[src/rtl/cpu_lab_pkg.sv]
// cpu_lab_pkg: definitions shared across the lab CPU system.
//   state_t    - run/step controller state encoding (also shown on the LEDs
//                and decoded by the display block)
//   STEP_CNT_W - width of the issued-instruction counter
package cpu_lab_pkg;

  typedef enum logic [1:0] {
    ST_IDLE   = 2'b00,
    ST_RUN    = 2'b01,
    ST_STEP   = 2'b10,
    ST_HALTED = 2'b11
  } state_t;

  localparam int STEP_CNT_W = 16;

endpackage

[src/rtl/btn_debounce.sv]
// btn_debounce: synchronizes a raw, bouncing push button into clk_in and
// only accepts a new level after DEBOUNCE_CYCLES consecutive samples that
// disagree with the current debounced level.
// Ports:
//   clk_in - system clock
//   rst    - asynchronous active-low reset
//   din    - raw asynchronous button input
//   level  - debounced button level
//   rise   - one-cycle pulse when the debounced level goes 0 -> 1
module btn_debounce #(
  parameter int DEBOUNCE_CYCLES = 1000000,
  parameter int CNT_W           = 20
) (
  input  logic clk_in,
  input  logic rst,
  input  logic din,
  output logic level,
  output logic rise
);

  localparam logic [CNT_W-1:0] CNT_LAST = CNT_W'(DEBOUNCE_CYCLES - 1);

  logic             r_sync1;
  logic             r_sync2;
  logic             r_level;
  logic             r_rise;
  logic [CNT_W-1:0] r_cnt;

  // Two-flop synchronizer for the asynchronous button.
  always_ff @(posedge clk_in or negedge rst) begin
    if (!rst) begin
      r_sync1 <= 1'b0;
      r_sync2 <= 1'b0;
    end else begin
      r_sync1 <= din;
      r_sync2 <= r_sync1;
    end
  end

  // Count consecutive samples that disagree with the debounced level; any
  // agreeing sample restarts the count, so a bounce resets the wait.
  always_ff @(posedge clk_in or negedge rst) begin
    if (!rst) begin
      r_level <= 1'b0;
      r_rise  <= 1'b0;
      r_cnt   <= '0;
    end else begin
      r_rise <= 1'b0;
      if (r_sync2 == r_level) begin
        r_cnt <= '0;
      end else if (r_cnt == CNT_LAST) begin
        r_level <= r_sync2;
        r_rise  <= r_sync2;
        r_cnt   <= '0;
      end else begin
        r_cnt <= r_cnt + CNT_W'(1);
      end
    end
  end

  assign level = r_level;
  assign rise  = r_rise;

endmodule

[src/rtl/cpu_step_ctrl.sv]
// cpu_step_ctrl: run/step controller for the lab CPU. Converts rising edges
// of the clock divider output into single-cycle cpu_en pulses, either on
// every slow edge (RUN) or once per debounced button press (STEP). A CPU
// halt freezes issue until reset.
// Ports:
//   clk_in   - system clock (only clock)
//   rst      - asynchronous active-low reset
//   slow_clk - divider output, already registered in clk_in
//   mode_run - asynchronous board switch, 1 = RUN, 0 = step mode
//   step_btn - raw bouncing push button, active-high
//   halt     - CPU halt flag, clk_in domain
//   cpu_en   - registered single-cycle instruction enable
//   step_cnt - number of cpu_en pulses issued, wraps
//   state    - controller state for the LEDs
module cpu_step_ctrl
  import cpu_lab_pkg::*;
#(
  parameter int DEBOUNCE_CYCLES = 1000000,
  parameter int CNT_W           = 20
) (
  input  logic                  clk_in,
  input  logic                  rst,
  input  logic                  slow_clk,
  input  logic                  mode_run,
  input  logic                  step_btn,
  input  logic                  halt,
  output logic                  cpu_en,
  output logic [STEP_CNT_W-1:0] step_cnt,
  output logic [1:0]            state
);

  logic                  r_mode_s1;
  logic                  r_mode_s2;
  logic                  r_slow_d;
  state_t                r_state;
  logic                  r_cpu_en;
  logic [STEP_CNT_W-1:0] r_step_cnt;

  state_t                w_state_nxt;
  logic                  w_issue;
  logic                  w_tick;
  logic                  w_btn_level;
  logic                  w_btn_rise;
  logic                  w_press;

  btn_debounce #(
    .DEBOUNCE_CYCLES (DEBOUNCE_CYCLES),
    .CNT_W           (CNT_W)
  ) u_btn_debounce (
    .clk_in (clk_in),
    .rst    (rst),
    .din    (step_btn),
    .level  (w_btn_level),
    .rise   (w_btn_rise)
  );

  // A rise pulse is only meaningful while the debounced level is high.
  assign w_press = w_btn_rise & w_btn_level;

  // Two-flop synchronizer for the mode switch.
  always_ff @(posedge clk_in or negedge rst) begin
    if (!rst) begin
      r_mode_s1 <= 1'b0;
      r_mode_s2 <= 1'b0;
    end else begin
      r_mode_s1 <= mode_run;
      r_mode_s2 <= r_mode_s1;
    end
  end

  // Delayed copy of slow_clk for rising-edge detection.
  always_ff @(posedge clk_in or negedge rst) begin
    if (!rst) begin
      r_slow_d <= 1'b0;
    end else begin
      r_slow_d <= slow_clk;
    end
  end

  assign w_tick = slow_clk & ~r_slow_d;

  // Next state and issue decision; halt always wins, and a tick that
  // coincides with a halt or a mode drop is swallowed.
  always_comb begin
    w_state_nxt = r_state;
    w_issue     = 1'b0;
    case (r_state)
      ST_IDLE: begin
        if (halt) begin
          w_state_nxt = ST_HALTED;
        end else if (r_mode_s2) begin
          w_state_nxt = ST_RUN;
        end else if (w_press) begin
          w_state_nxt = ST_STEP;
        end else begin
          w_state_nxt = ST_IDLE;
        end
      end
      ST_RUN: begin
        if (halt) begin
          w_state_nxt = ST_HALTED;
        end else if (!r_mode_s2) begin
          w_state_nxt = ST_IDLE;
        end else begin
          w_issue = w_tick;
        end
      end
      ST_STEP: begin
        // Presses and mode changes are ignored until back in IDLE.
        if (halt) begin
          w_state_nxt = ST_HALTED;
        end else if (w_tick) begin
          w_issue     = 1'b1;
          w_state_nxt = ST_IDLE;
        end else begin
          w_state_nxt = ST_STEP;
        end
      end
      ST_HALTED: begin
        w_state_nxt = ST_HALTED;
      end
      default: begin
        w_state_nxt = ST_IDLE;
      end
    endcase
  end

  // State register, registered enable and wrapping issue counter.
  always_ff @(posedge clk_in or negedge rst) begin
    if (!rst) begin
      r_state    <= ST_IDLE;
      r_cpu_en   <= 1'b0;
      r_step_cnt <= '0;
    end else begin
      r_state  <= w_state_nxt;
      r_cpu_en <= w_issue;
      if (w_issue) begin
        r_step_cnt <= r_step_cnt + STEP_CNT_W'(1);
      end else begin
        r_step_cnt <= r_step_cnt;
      end
    end
  end

  assign cpu_en   = r_cpu_en;
  assign step_cnt = r_step_cnt;
  assign state    = r_state;

endmodule
[config.mk]
export PLATFORM = ihp-sg13g2
export DESIGN_NAME = cpu_step_ctrl
export DESIGN_NICKNAME = d
export VERILOG_FILES = /design/src/rtl/cpu_lab_pkg.sv /design/src/rtl/btn_debounce.sv /design/src/rtl/cpu_step_ctrl.sv
export SDC_FILE = /design/constraint.sdc
export NUM_CORES = 1
export LEC_CHECK = 0
export BUFFER_PORTS_ARGS = -buffer_cell sg13g2_buf_4
export CORE_MARGIN = 25
export CORE_UTILIZATION = 45
export DETAILED_ROUTE_END_ITERATION = 7
export PLACE_DENSITY = 0.74
export RECOVER_POWER = 50
export SETUP_SLACK_MARGIN = 0.1
export SYNTH_ARGS = -nofsm -noshare
export SYNTH_HDL_FRONTEND = slang
export SYNTH_SLANG_ARGS = --single-unit
[constraint.sdc]
create_clock -name clk_in -period 1.37 [get_ports clk_in]
set_input_delay 0.3425 -clock clk_in [delete_from_list [all_inputs] [get_ports clk_in]]
set_output_delay 0.3425 -clock clk_in [all_outputs]
set_load 0.02 [all_outputs]
==> results of run 1 <==
area by class of cell:
class,instances,area [sq um]
Sequential cell,46,2250
Inverter,9,49.0
Clock inverter,2,10.9
Clock buffer,9,131
Fill cell,407,3510
Timing Repair Buffer,40,464
Multi-Input combinational cell,119,1310
final timing paths:
| path | slack (ns) | cells past startpoint | endpoint | start |
|---|---|---|---|---|
| setup / recovery | 0.18 | 5 | step_cnt[15] | step_cnt[5] |
| hold / removal | 0.20 | 0 | r_mode_s2 | r_mode_s1 |
| setup reg to reg | 0.18 | 5 | step_cnt[15] | step_cnt[5] |
| hold reg to reg | 0.20 | 0 | r_mode_s2 | r_mode_s1 |
| max in group asynchronous | 0.52 | 3 | u_btn_debounce.r_cnt[19] | rst |
| min in group asynchronous | 0.41 | 1 | step_cnt[13] | rst |
kinds of logic (layout without fill, tap and decap cells):
logic type	count (synthesis)	in the layout	share of synthesized area (%)
buf+inv	11	60	1.75
compound gates	5	5	1.25
xor+xnor	36	36	14.4
simple gates	78	78	20.3
flops	46	46	62.3
per-stage QoR:
stage	util, %	total power, W	instances	hold WS, ns
floorplan	-	0.00186	176	0.184
global placement	52.5	0.00190	211	0.184
detailed placement	52.5	0.00190	211	0.186
CTS	54.3	0.00242	222	0.189
global route	54.6	0.00247	225	0.204
finish	54.6	0.00240	225	0.198
Yosys cell counts (all sizes together):
cell type / count / area share, %
nor2b: 2 / 0.50
nor4: 5 / 2.1
a21oi: 2 / 0.50
nor2: 23 / 4.6
nand2b: 4 / 1.2
xnor2: 24 / 9.6
and3: 3 / 1.1
nand3: 11 / 2.8
dfrbpq: 46 / 62
and4: 2 / 0.80
buf: 2 / 0.40
nand4: 12 / 3.6
nand2: 10 / 2.0
or2: 2 / 0.50
xor2: 12 / 4.8
and2: 1 / 0.25
inv: 9 / 1.4
nor3: 3 / 0.95
o21ai: 3 / 0.75
where the power goes:
group,switching [W],internal (W)
logic,0.0000309,0.0000202
clock network,0.000279,0.000245
registers,0.00000905,0.00181
metal layers:
| metal | vias up | wire (um) | global-route usage (%) |
|---|---|---|---|
| Metal1 | 727 | - | - |
| Metal2 | 577 | 3020 | 10.5 |
| Metal3 | 4 | 2090 | 5.36 |
| Metal4 | 0 | 8 | 0 |
| Metal5 | - | 0 | 0 |
state kept, by name (all words and copies together) (netlist names):
| register | cells |
|---|---|
| u_btn_debounce.rise | 1 |
| r_mode_s1 | 1 |
| u_btn_debounce.level | 1 |
| u_btn_debounce.r_sync1 | 1 |
| state | 2 |
| cpu_en | 1 |
| step_cnt | 16 |
| u_btn_debounce.r_sync2 | 1 |
| r_mode_s2 | 1 |
| r_slow_d | 1 |
| u_btn_debounce.r_cnt | 20 |
what timing repair did:
| action | 4_1_cts | 5_1_grt |
|---|---|---|
| gates resized for setup | 0 | 3 |
| setup buffers | 0 | 3 |
| endpoints found under the setup margin | 0 | 14 |
==> metrics.md, run 1 <==
| Metric | Value |
|---|---|
| Status | completed |
| TritonCTS buffer count | 9 |
| Leading cell type in the layout, fill and taps excluded | dfrbpq_1 |
| Final period util | between 80% and 90% |
| GP Congestion | 0.472 |
| Diodes inserted | 0 |
| Fmax | 839 MHz |
| Setup ws final | about 0.18 ns |
| GRT Util Overall | ~3.8% |
| First DRT Iteration DRCs | 78 |
| CP required | 1.48 ns |
| Critical Path Max Stage Delay | 0.24 ns |
| Syn_area_per_cell | 20.6 sq um |
| Net Count, Synth | around 180 |
| Mapped Cells | 176 |
| Core Area | 7720 sq um |
| Dpl ws | 0.0572 ns |
| DP Area | 4050 sq um |
| Max VDD drop | a little under 5000 uV |
| Clock latency on the worst-skew pair | 0.23 ns |
| Synth Cell Area | between 3000 and 4000 sq um |
| Initial antenna violation count | 0 |
| MaxCap Viol Count | 0 |
| Hold Violations, Final | 0 |
| Die Area | 19500 sq um |
| Die H | 140 um |
| Setup violators final | 0 |
| P&R area growth vs syn | 16.4% |
| Pins over their slew limit | 0 |
| Clock buffer depth | 2 |
| Pin count of the biggest net entering global routing | 9 |
| Initial Utilization | a little under half |
| Vias | 1308 |
| Post-route cell area | about 4200 sq um |
| Routed wire per std cell | 22.7 um |
| CTS tree | done |
| WP buf/inv | 0 |
| CTS Sinks | between 40 and 50 |
| Worst EP arrival | 1.30 ns |
| I/O Buffers | 24 |
| Yosys warns | 1 |
| HPWL after DPL | 3820 um |
| Worst path top cell family by delay | simple AND/OR/NAND/NOR gates |
| Sequential area share after synthesis | 62.3% |
| HP Class | reg2reg |
| Fin crit period | 1.19 ns |
| Share of cells above drive strength 1 | 16.9% |
| CP endpoint kind | flop |
| Worst Tran Pin Value | 0.287 ns |
| Via/cell ratio | 5.81 |
| # Taps | 0 |
| PD cells | 569 nW/um^2 |
| Critical path type | reg2reg |
| Worst-path fanout max | 5 |
| Vias in the first global route | 1339 |
| # nets final | between 200 and 250 |
| Root Driver | buf_4 |
| Die Wd | 140 um |
| Hold_buf cts | 0 |
| First-pass GRT wire length | 8350 um |
| WL final | roughly 5100 um |
| RSZ-0062 raised after global routing | no |
| Leak | around 240 nW |
| I/O Pins | 25 |
| Synth cell types | 22 |
| Critical-path cell list | and3_1 > and3_1 > and4_1 > nand4_1 > xnor2_1 |
| DRC Markers | 0 |
| CP Launch Type | flop |
| Max-fanout violation count | 0 |
| Most common cell type on the critical path | and3_1 |
| Clock Pin Slew Worst Setup and Hold Paths | 0.04 ns |
| Rel. slew slack | 88.6% |
| Synth Register Bits | 46 |
| Layout Skew | 0.00490 ns |
| Final ANT Viol Nets | 0 |
| DRT Pass-1 Iters | 4 |
| Commonest non-fill, non-tap cells in the layout | 46 x dfrbpq_1, 29 x buf_4, 24 x xnor2_1 |
| CP max stage cell | dfrbpq_1 |
| H-tree depth | 3 |
| Gr ovfl total | 0 |
| # rows | 23 |
| Post-Route Setup TNS | 0 ns |
Power figures use the tool's default switching activity.
==> run 2: changes to the inputs <==
- CORE_ASPECT_RATIO: not set -> 0.8
==> run 2 against run 1 <==
  * Register-to-register slack hardly changed
  * First-iteration DRC count down 35%
  * Final area rose by 0.47%
  * Wire length is 1.3% lower
  * Fmax fell by 0.26%
  * Via count fell by 1.1%
  * Critical endpoint is now step_cnt[7]
  * Largest cell class unchanged
  * Largest power group unchanged
  * Highest routed layer unchanged
==> metrics.md, run 2 (synthesis results as in run 1) <==
| Metric | Value |
|---|---|
| Status | completed |
| MaxCap Viol Count | 0 (unchanged) |
| Max VDD drop | 3440 uV (-29%) |
| Leading cell type in the layout, fill and taps excluded | dfrbpq_1 |
| # Taps | 0 (unchanged) |
| Initial Utilization | 48.2% (+1.3 points) |
| H-tree depth | 3 (unchanged) |
| Die H | 130 um (-6.8%) |
| Vias | 1294 (-1.1%) |
| PD cells | 565 nW/um^2 (-0.68%) |
| I/O Pins | 25 (unchanged) |
| Setup ws final | 0.175 ns (-0.00310 ns) |
| First DRT Iteration DRCs | 51 (-35%) |
| # rows | 20 (-13%) |
| Top reg by flops | u_btn_debounce.r_cnt |
| Diodes inserted | 0 (unchanged) |
| Initial antenna violation count | 0 (unchanged) |
| Rel. slew slack | 91.3% (+2.7 points) |
| WL final | 5050 um (-1.3%) |
| Max FFs per register | 20 (unchanged) |
| Core Area | 7510 sq um (-2.7%) |
| Clock buffer depth | 2 (unchanged) |
| # nets final | 234 (+1.3%) |
| Fin crit period | 1.20 ns (+0.00310 ns) |
| RSZ-0062 raised after global routing | yes |
| Leak | 227 nW (-6.6%) |
| GP Congestion | 0.480 (+1.7%) |
| Final ANT Viol Nets | 0 (unchanged) |
| TritonCTS buffer count | 9 (unchanged) |
| Pins over their slew limit | 0 (unchanged) |
| Share of cells above drive strength 1 | 16.2% (-0.66 points) |
| Max-fanout violation count | 0 (unchanged) |
| Final core occ | 56.4% (+1.8 points) |
| Post-Route Setup TNS | 0 ns (unchanged) |
| DRT Pass-1 Iters | 4 (unchanged) |
| P&R area growth vs syn | 17.0% |
| Layout Skew | 0.00466 ns (-0.000241 ns) |
| CTS Sinks | 46 (unchanged) |
| HP Class | reg2reg |
| First-pass GRT wire length | 8340 um (about the same) |
| Gr ovfl total | 0 (unchanged) |
| Vias in the first global route | 1377 (+2.8%) |
| DRC Markers | 0 (unchanged) |
| GRT Util Overall | 3.87% (+0.048 points) |
| Die Wd | 150 um (+7.6%) |
| CTS tree | done |
| Worst-path fanout max | 7 (+2) |
| Root Driver | buf_4 |
| CP endpoint kind | flop |
| Die Area | 19600 sq um (+0.29%) |
| Clock latency on the worst-skew pair | 0.23 ns (about the same) |
| Dpl ws | 0.0123 ns (-0.0449 ns) |
| Setup violators final | 0 (unchanged) |
| Clock Pin Slew Worst Setup and Hold Paths | 0.05 ns (about the same) |
| I/O Buffers | 24 (unchanged) |
| Critical path type | in2reg |
| CP required | 1.48 ns (about the same) |
| Hold Violations, Final | 0 (unchanged) |
| Pin count of the biggest net entering global routing | 9 (unchanged) |
| Final period util | 87.2% (+0.23 points) |
| Routed wire per std cell | 22.1 um (-2.6%) |
| Fmax | 837 MHz (-0.26%) |
| Worst Tran Pin Value | 0.219 ns (-0.0681 ns) |
| Via/cell ratio | 5.68 (-2.4%) |
| HPWL after DPL | 3870 um (+1.4%) |
| CP Launch Type | input pin |
| Commonest non-fill, non-tap cells in the layout | 46 x dfrbpq_1, 29 x buf_4, 24 x xnor2_1 |
| Worst EP arrival | 1.31 ns (about the same) |
-- run 2: cell count changes in the layout (fill, tap and decap cells not counted) --
cell	previous run	this run
buf_2	4	3
buf_1	13	17
-- run 2: what timing repair did --
item | 4_1_cts | 5_1_grt
hold buffers | 0 | 0
setup buffers | 0 | 5
endpoints found under the setup margin | 0 | 14
gates resized for setup | 0 | 2
-- run 2: area by class of cell --
type                    count  area (sq um)
clock buffers               9           131
clock inverters             2          10.9
fillers                   401          3280
inverters                   9          49.0
multi-input cells         119          1310
flip-flops and latches     46          2250
repair buffers             43           484
-- run 2: metal layers --
layer	track usage, %	wire length (um)
Metal2	9.34	2840
Metal3	6.38	2200
Metal5	0	0
Metal4	0	17
-- run 2: metrics by stage --
stage | hold slack (ns) | cell area, sq um | cells | power [W]
floorplan | 0.184 | 3620 | 176 | 0.00186
global placement | 0.185 | 4070 | 212 | 0.00190
detailed placement | 0.185 | 4070 | 212 | 0.00190
CTS | 0.190 | 4210 | 223 | 0.00241
global route | 0.201 | 4230 | 228 | 0.00247
finish | 0.191 | 4230 | 228 | 0.00239
-- run 2: worst max-delay path, cell delays in order --
cell and delay, ns:
dlygate4sd2_1 0.18, nand2b_1 0.08, or2_1 0.12, nor3_1 0.12, buf_2 0.14, buf_2 0.11, nand3_1 0.10, xnor2_1 0.10
-- run 2: power breakdown --
group	total (W)	internal, W	switching (W)
Clock	0.000519	0.000245	0.000273
Combinational	0.0000517	0.0000206	0.0000311
Sequential	0.00182	0.00181	0.00000871
-- run 2: worst paths after layout --
path | start | cells past startpoint | slack (ns) | end
max | slow_clk | 8 | 0.17 | step_cnt[7]
min | u_btn_debounce.r_sync1 | 0 | 0.19 | u_btn_debounce.r_sync2
max reg2reg | u_btn_debounce.r_cnt[0] | 6 | 0.19 | u_btn_debounce.r_cnt[18]
min reg2reg | u_btn_debounce.r_sync1 | 0 | 0.19 | u_btn_debounce.r_sync2
max in group asynchronous | rst | 3 | 0.51 | u_btn_debounce.r_cnt[12]
min in group asynchronous | rst | 2 | 0.55 | step_cnt[11]
==> run 3: changes to the inputs <==
- ABC_AREA: not set -> 1
- CELL_PAD_IN_SITES_DETAIL_PLACEMENT: not set -> 1
- CELL_PAD_IN_SITES_GLOBAL_PLACEMENT: not set -> 2
- CORE_UTILIZATION: 45 -> 39
- PLACE_DENSITY: 0.74 -> 0.89
- SETUP_SLACK_MARGIN: 0.1 -> 0.05
==> run 3 against run 2 <==
  * The run now ends with setup timing unresolved
  * Register-to-register slack lost 0.42 ns
  * Synthesized cell count up 13%
  * First-iteration DRC count up 92%
  * Area after synthesis decreased by 0.20%
  * Core utilization grew 0.29 points
  * Non-clock buffer count grew 73
  * Clock skew up 0.0021 ns
  * Wire length grew 64%
  * Setup slack lost 0.40 ns
  * Worst hold slack better by 0.011 ns
==> metrics.md, run 3 <==
| Metric | Value |
|---|---|
| PD cells | 489 nW/um^2 (-13%) |
| RSZ-0062 raised after global routing | yes |
| CP required | 1.48 ns (about the same) |
| Commonest non-fill, non-tap cells in the layout | 81 x buf_1, 41 x dfrbpq_1, 30 x buf_4 |
| MaxCap Viol Count | 0 (unchanged) |
| Setup violators final | 16 (+16) |
| Dpl cells | 275 (+30%) |
| Vias in the first global route | 2020 (+47%) |
| Root Driver | buf_4 |
| Routed wire per std cell | 25.1 um (+13%) |
| # Taps | 0 (unchanged) |
| Initial Utilization | 40.6% (-7.6 points) |
| CP endpoint kind | flop |
| Synth cell types | 24 (+9.1%) |
| Setup ws final | -0.226 ns (-0.401 ns) |
| Leading cell type in the layout, fill and taps excluded | buf_1 |
| Post-Route Setup TNS | -2.07 ns (-2.07 ns) |
| First-pass GRT wire length | 13400 um (+61%) |
| Hold Violations, Final | 0 (unchanged) |
| TritonCTS buffer count | 9 (unchanged) |
| Fin crit period | 1.60 ns (+0.401 ns) |
| Post-synth top cells | 46 x dfrbpq_1, 28 x inv_1, 26 x nor2_1 |
| Dpl ws | -0.306 ns (-0.318 ns) |
| Flop-to-flop setup slack | -0.23 ns (-0.42 ns) |
| Clock buffer depth | 2 (unchanged) |
| CTS tree | done |
| Layout Skew | 0.00678 ns (+0.00213 ns) |
| I/O Buffers | 24 (unchanged) |
| Clock Pin Slew Worst Setup and Hold Paths | 0.05 ns (about the same) |
| Die H | 136 um (+4.5%) |
| Initial antenna violation count | 0 (unchanged) |
| Critical path type | reg2reg |
| First DRT Iteration DRCs | 98 (+92%) |
| Clock latency on the worst-skew pair | 0.24 ns (about the same) |
| P&R area growth vs syn | 39.6% |
| HPWL after DPL | 5040 um (+30%) |
| GRT Util Overall | 5.75% (+1.9 points) |
| Diodes inserted | 0 (unchanged) |
| Gr ovfl total | 0 (unchanged) |
| Final ANT Viol Nets | 0 (unchanged) |
| Share of cells above drive strength 1 | 30.7% (+14 points) |
| Failing checks | setup timing |
| DRC Markers | 0 (unchanged) |
| Syn_area_per_cell | 18.2 sq um (-12%) |
| Yosys warns | 1 (unchanged) |
| Sequential area share after synthesis | 62.4% (+0.13 points) |
| I/O Pins | 25 (unchanged) |
| Total power | 0.00247 W (+3.1%) |
| Worst EP arrival | 1.71 ns (+0.40 ns) |
| GP Congestion | 0.458 (-4.5%) |
| CP Launch Type | flop |
| Final period util | 116% (+29 points) |
| # nets final | 331 (+41%) |
| Leak | 231 nW (+2.0%) |
| CTS Sinks | 46 (unchanged) |
| WL final | 8260 um (+64%) |
| Via/cell ratio | 5.41 (-4.7%) |
| Pins over their slew limit | 0 (unchanged) |
| Top reg by flops | u_btn_debounce.r_cnt |
| Max VDD drop | 8330 uV (+140%) |
| Pin count of the biggest net entering global routing | 9 (unchanged) |
| Fmax | 627 MHz (-25%) |
| Status | finished with violations |
| Die Area | 21400 sq um (+9.6%) |
| H-tree depth | 3 (unchanged) |
| Net Count, Synth | 205 (+13%) |
| Synth Register Bits | 46 (unchanged) |
| Count leader, synth | dfrbpq_1 |
| Synth Cell Area | 3610 sq um (-0.20%) |
| Core Area | 8900 sq um (+19%) |
| Die Wd | 158 um (+4.9%) |
| DRT Pass-1 Iters | 4 (unchanged) |
| Area contributors post-synth | dfrbpq_1 62%, nor2_1 5.2%, nor3_1 4.8% |
| Rel. slew slack | 89.9% (-1.3 points) |
| Worst Tran Pin Value | 0.252 ns (+0.0331 ns) |
| Worst-path fanout max | 3 (-4) |
| Biggest area consumer among synthesized cells | dfrbpq_1 |
| Fin cells | 329 (+44%) |
| Hold_buf cts | 0 (unchanged) |
| Max FFs per register | 20 (unchanged) |
| Top cell type's share of synthesized area | 62.4% (+0.13 points) |
| Mapped Cells | 199 (+13%) |
| Max-fanout violation count | 0 (unchanged) |
| FILL cells | 610 (+52%) |
| Vias | 1779 (+37%) |
| # rows | 22 (+10%) |
| HP Class | reg2reg |
| Predominant post-synthesis flop cell | dfrbpq_1 |
run 3: cell types whose count changed after synthesis, sizes merged, moves of 5 or more:
cell / delta
nand2: +10
xor2: -7
nand4: -9
xnor2: -16
nor2: +5
nor2b: +5
nor3: +21
inv: +20
run 3: worst paths after layout:
path / start / endpoint / depth (start not counted)
max in group asynchronous: rst / u_btn_debounce.r_cnt[2] / 3
setup reg to reg: u_btn_debounce.r_cnt[1] / u_btn_debounce.r_cnt[17] / 13
min in group asynchronous: rst / step_cnt[15] / 1
hold reg to reg: r_mode_s1 / r_mode_s2 / 0
setup / recovery: u_btn_debounce.r_cnt[1] / u_btn_debounce.r_cnt[17] / 13
hold / removal: r_mode_s1 / r_mode_s2 / 0
run 3: timing repair:
action,4_1_cts,5_1_grt
pin swaps,8,15
resized for setup,23,35
endpoints found under the setup margin,12,28
endpoints found under the hold margin,0,0
setup buffers,56,13
run 3: worst max-delay path, stage by stage, from the launching register on:
cell,delay [ns]
dfrbpq_2,0.20
nand2_2,0.06
nor3_2,0.08
nand4_1,0.19
nor3_2,0.13
nand3_1,0.15
nor3_2,0.12
nand3_1,0.11
buf_4,0.11
buf_8,0.07
nor2_2,0.05
and2_1,0.10
nor2_1,0.04
nor3_2,0.07
run 3: per-layer routing:
metal,global-route usage [%],routed length (um),up-vias
Metal1,-,-,934
Metal2,17.0,5190,827
Metal3,7.00,2910,18
Metal4,0.283,157,0
Metal5,0,0,-
run 3: through the flow:
stage / hold slack [ns] / util [%] / cell area, sq um
finish: 0.203 / 56.7 / 5040
global route: 0.200 / 56.7 / 5040
CTS: 0.178 / 56.0 / 4980
detailed placement: 0.190 / 49.1 / 4370
global placement: 0.187 / 49.1 / 4370
floorplan: 0.184 / - / 3630
run 3: final cells by class:
| class | count | area, sq um | share of cell area [%] |
|---|---|---|---|
| Multi-Input combinational cell | 123 | 1330 | 26.3 |
| Clock inverter | 2 | 10.9 | 0.216 |
| Timing Repair Buffer | 116 | 1100 | 21.8 |
| Clock buffer | 13 | 160 | 3.17 |
| Sequential cell | 46 | 2260 | 44.9 |
| Inverter | 29 | 183 | 3.63 |
run 3: power breakdown:
part	total, W	internal (W)	switching (W)
Combinational	0.0000673	0.0000248	0.0000424
Sequential	0.00180	0.00180	0.00000516
Clock	0.000597	0.000279	0.000318
run 3: cells by family (layout without fill, tap and decap cells):
group	Yosys count	after routing	synth area share, %
buffers and inverters	30	160	4.62
AOI/OAI and AO/OA	12	12	3.11
and+or+nand+nor	98	98	24.7
xor gates and xnor gates	13	13	5.22
DFF	46	46	62.4
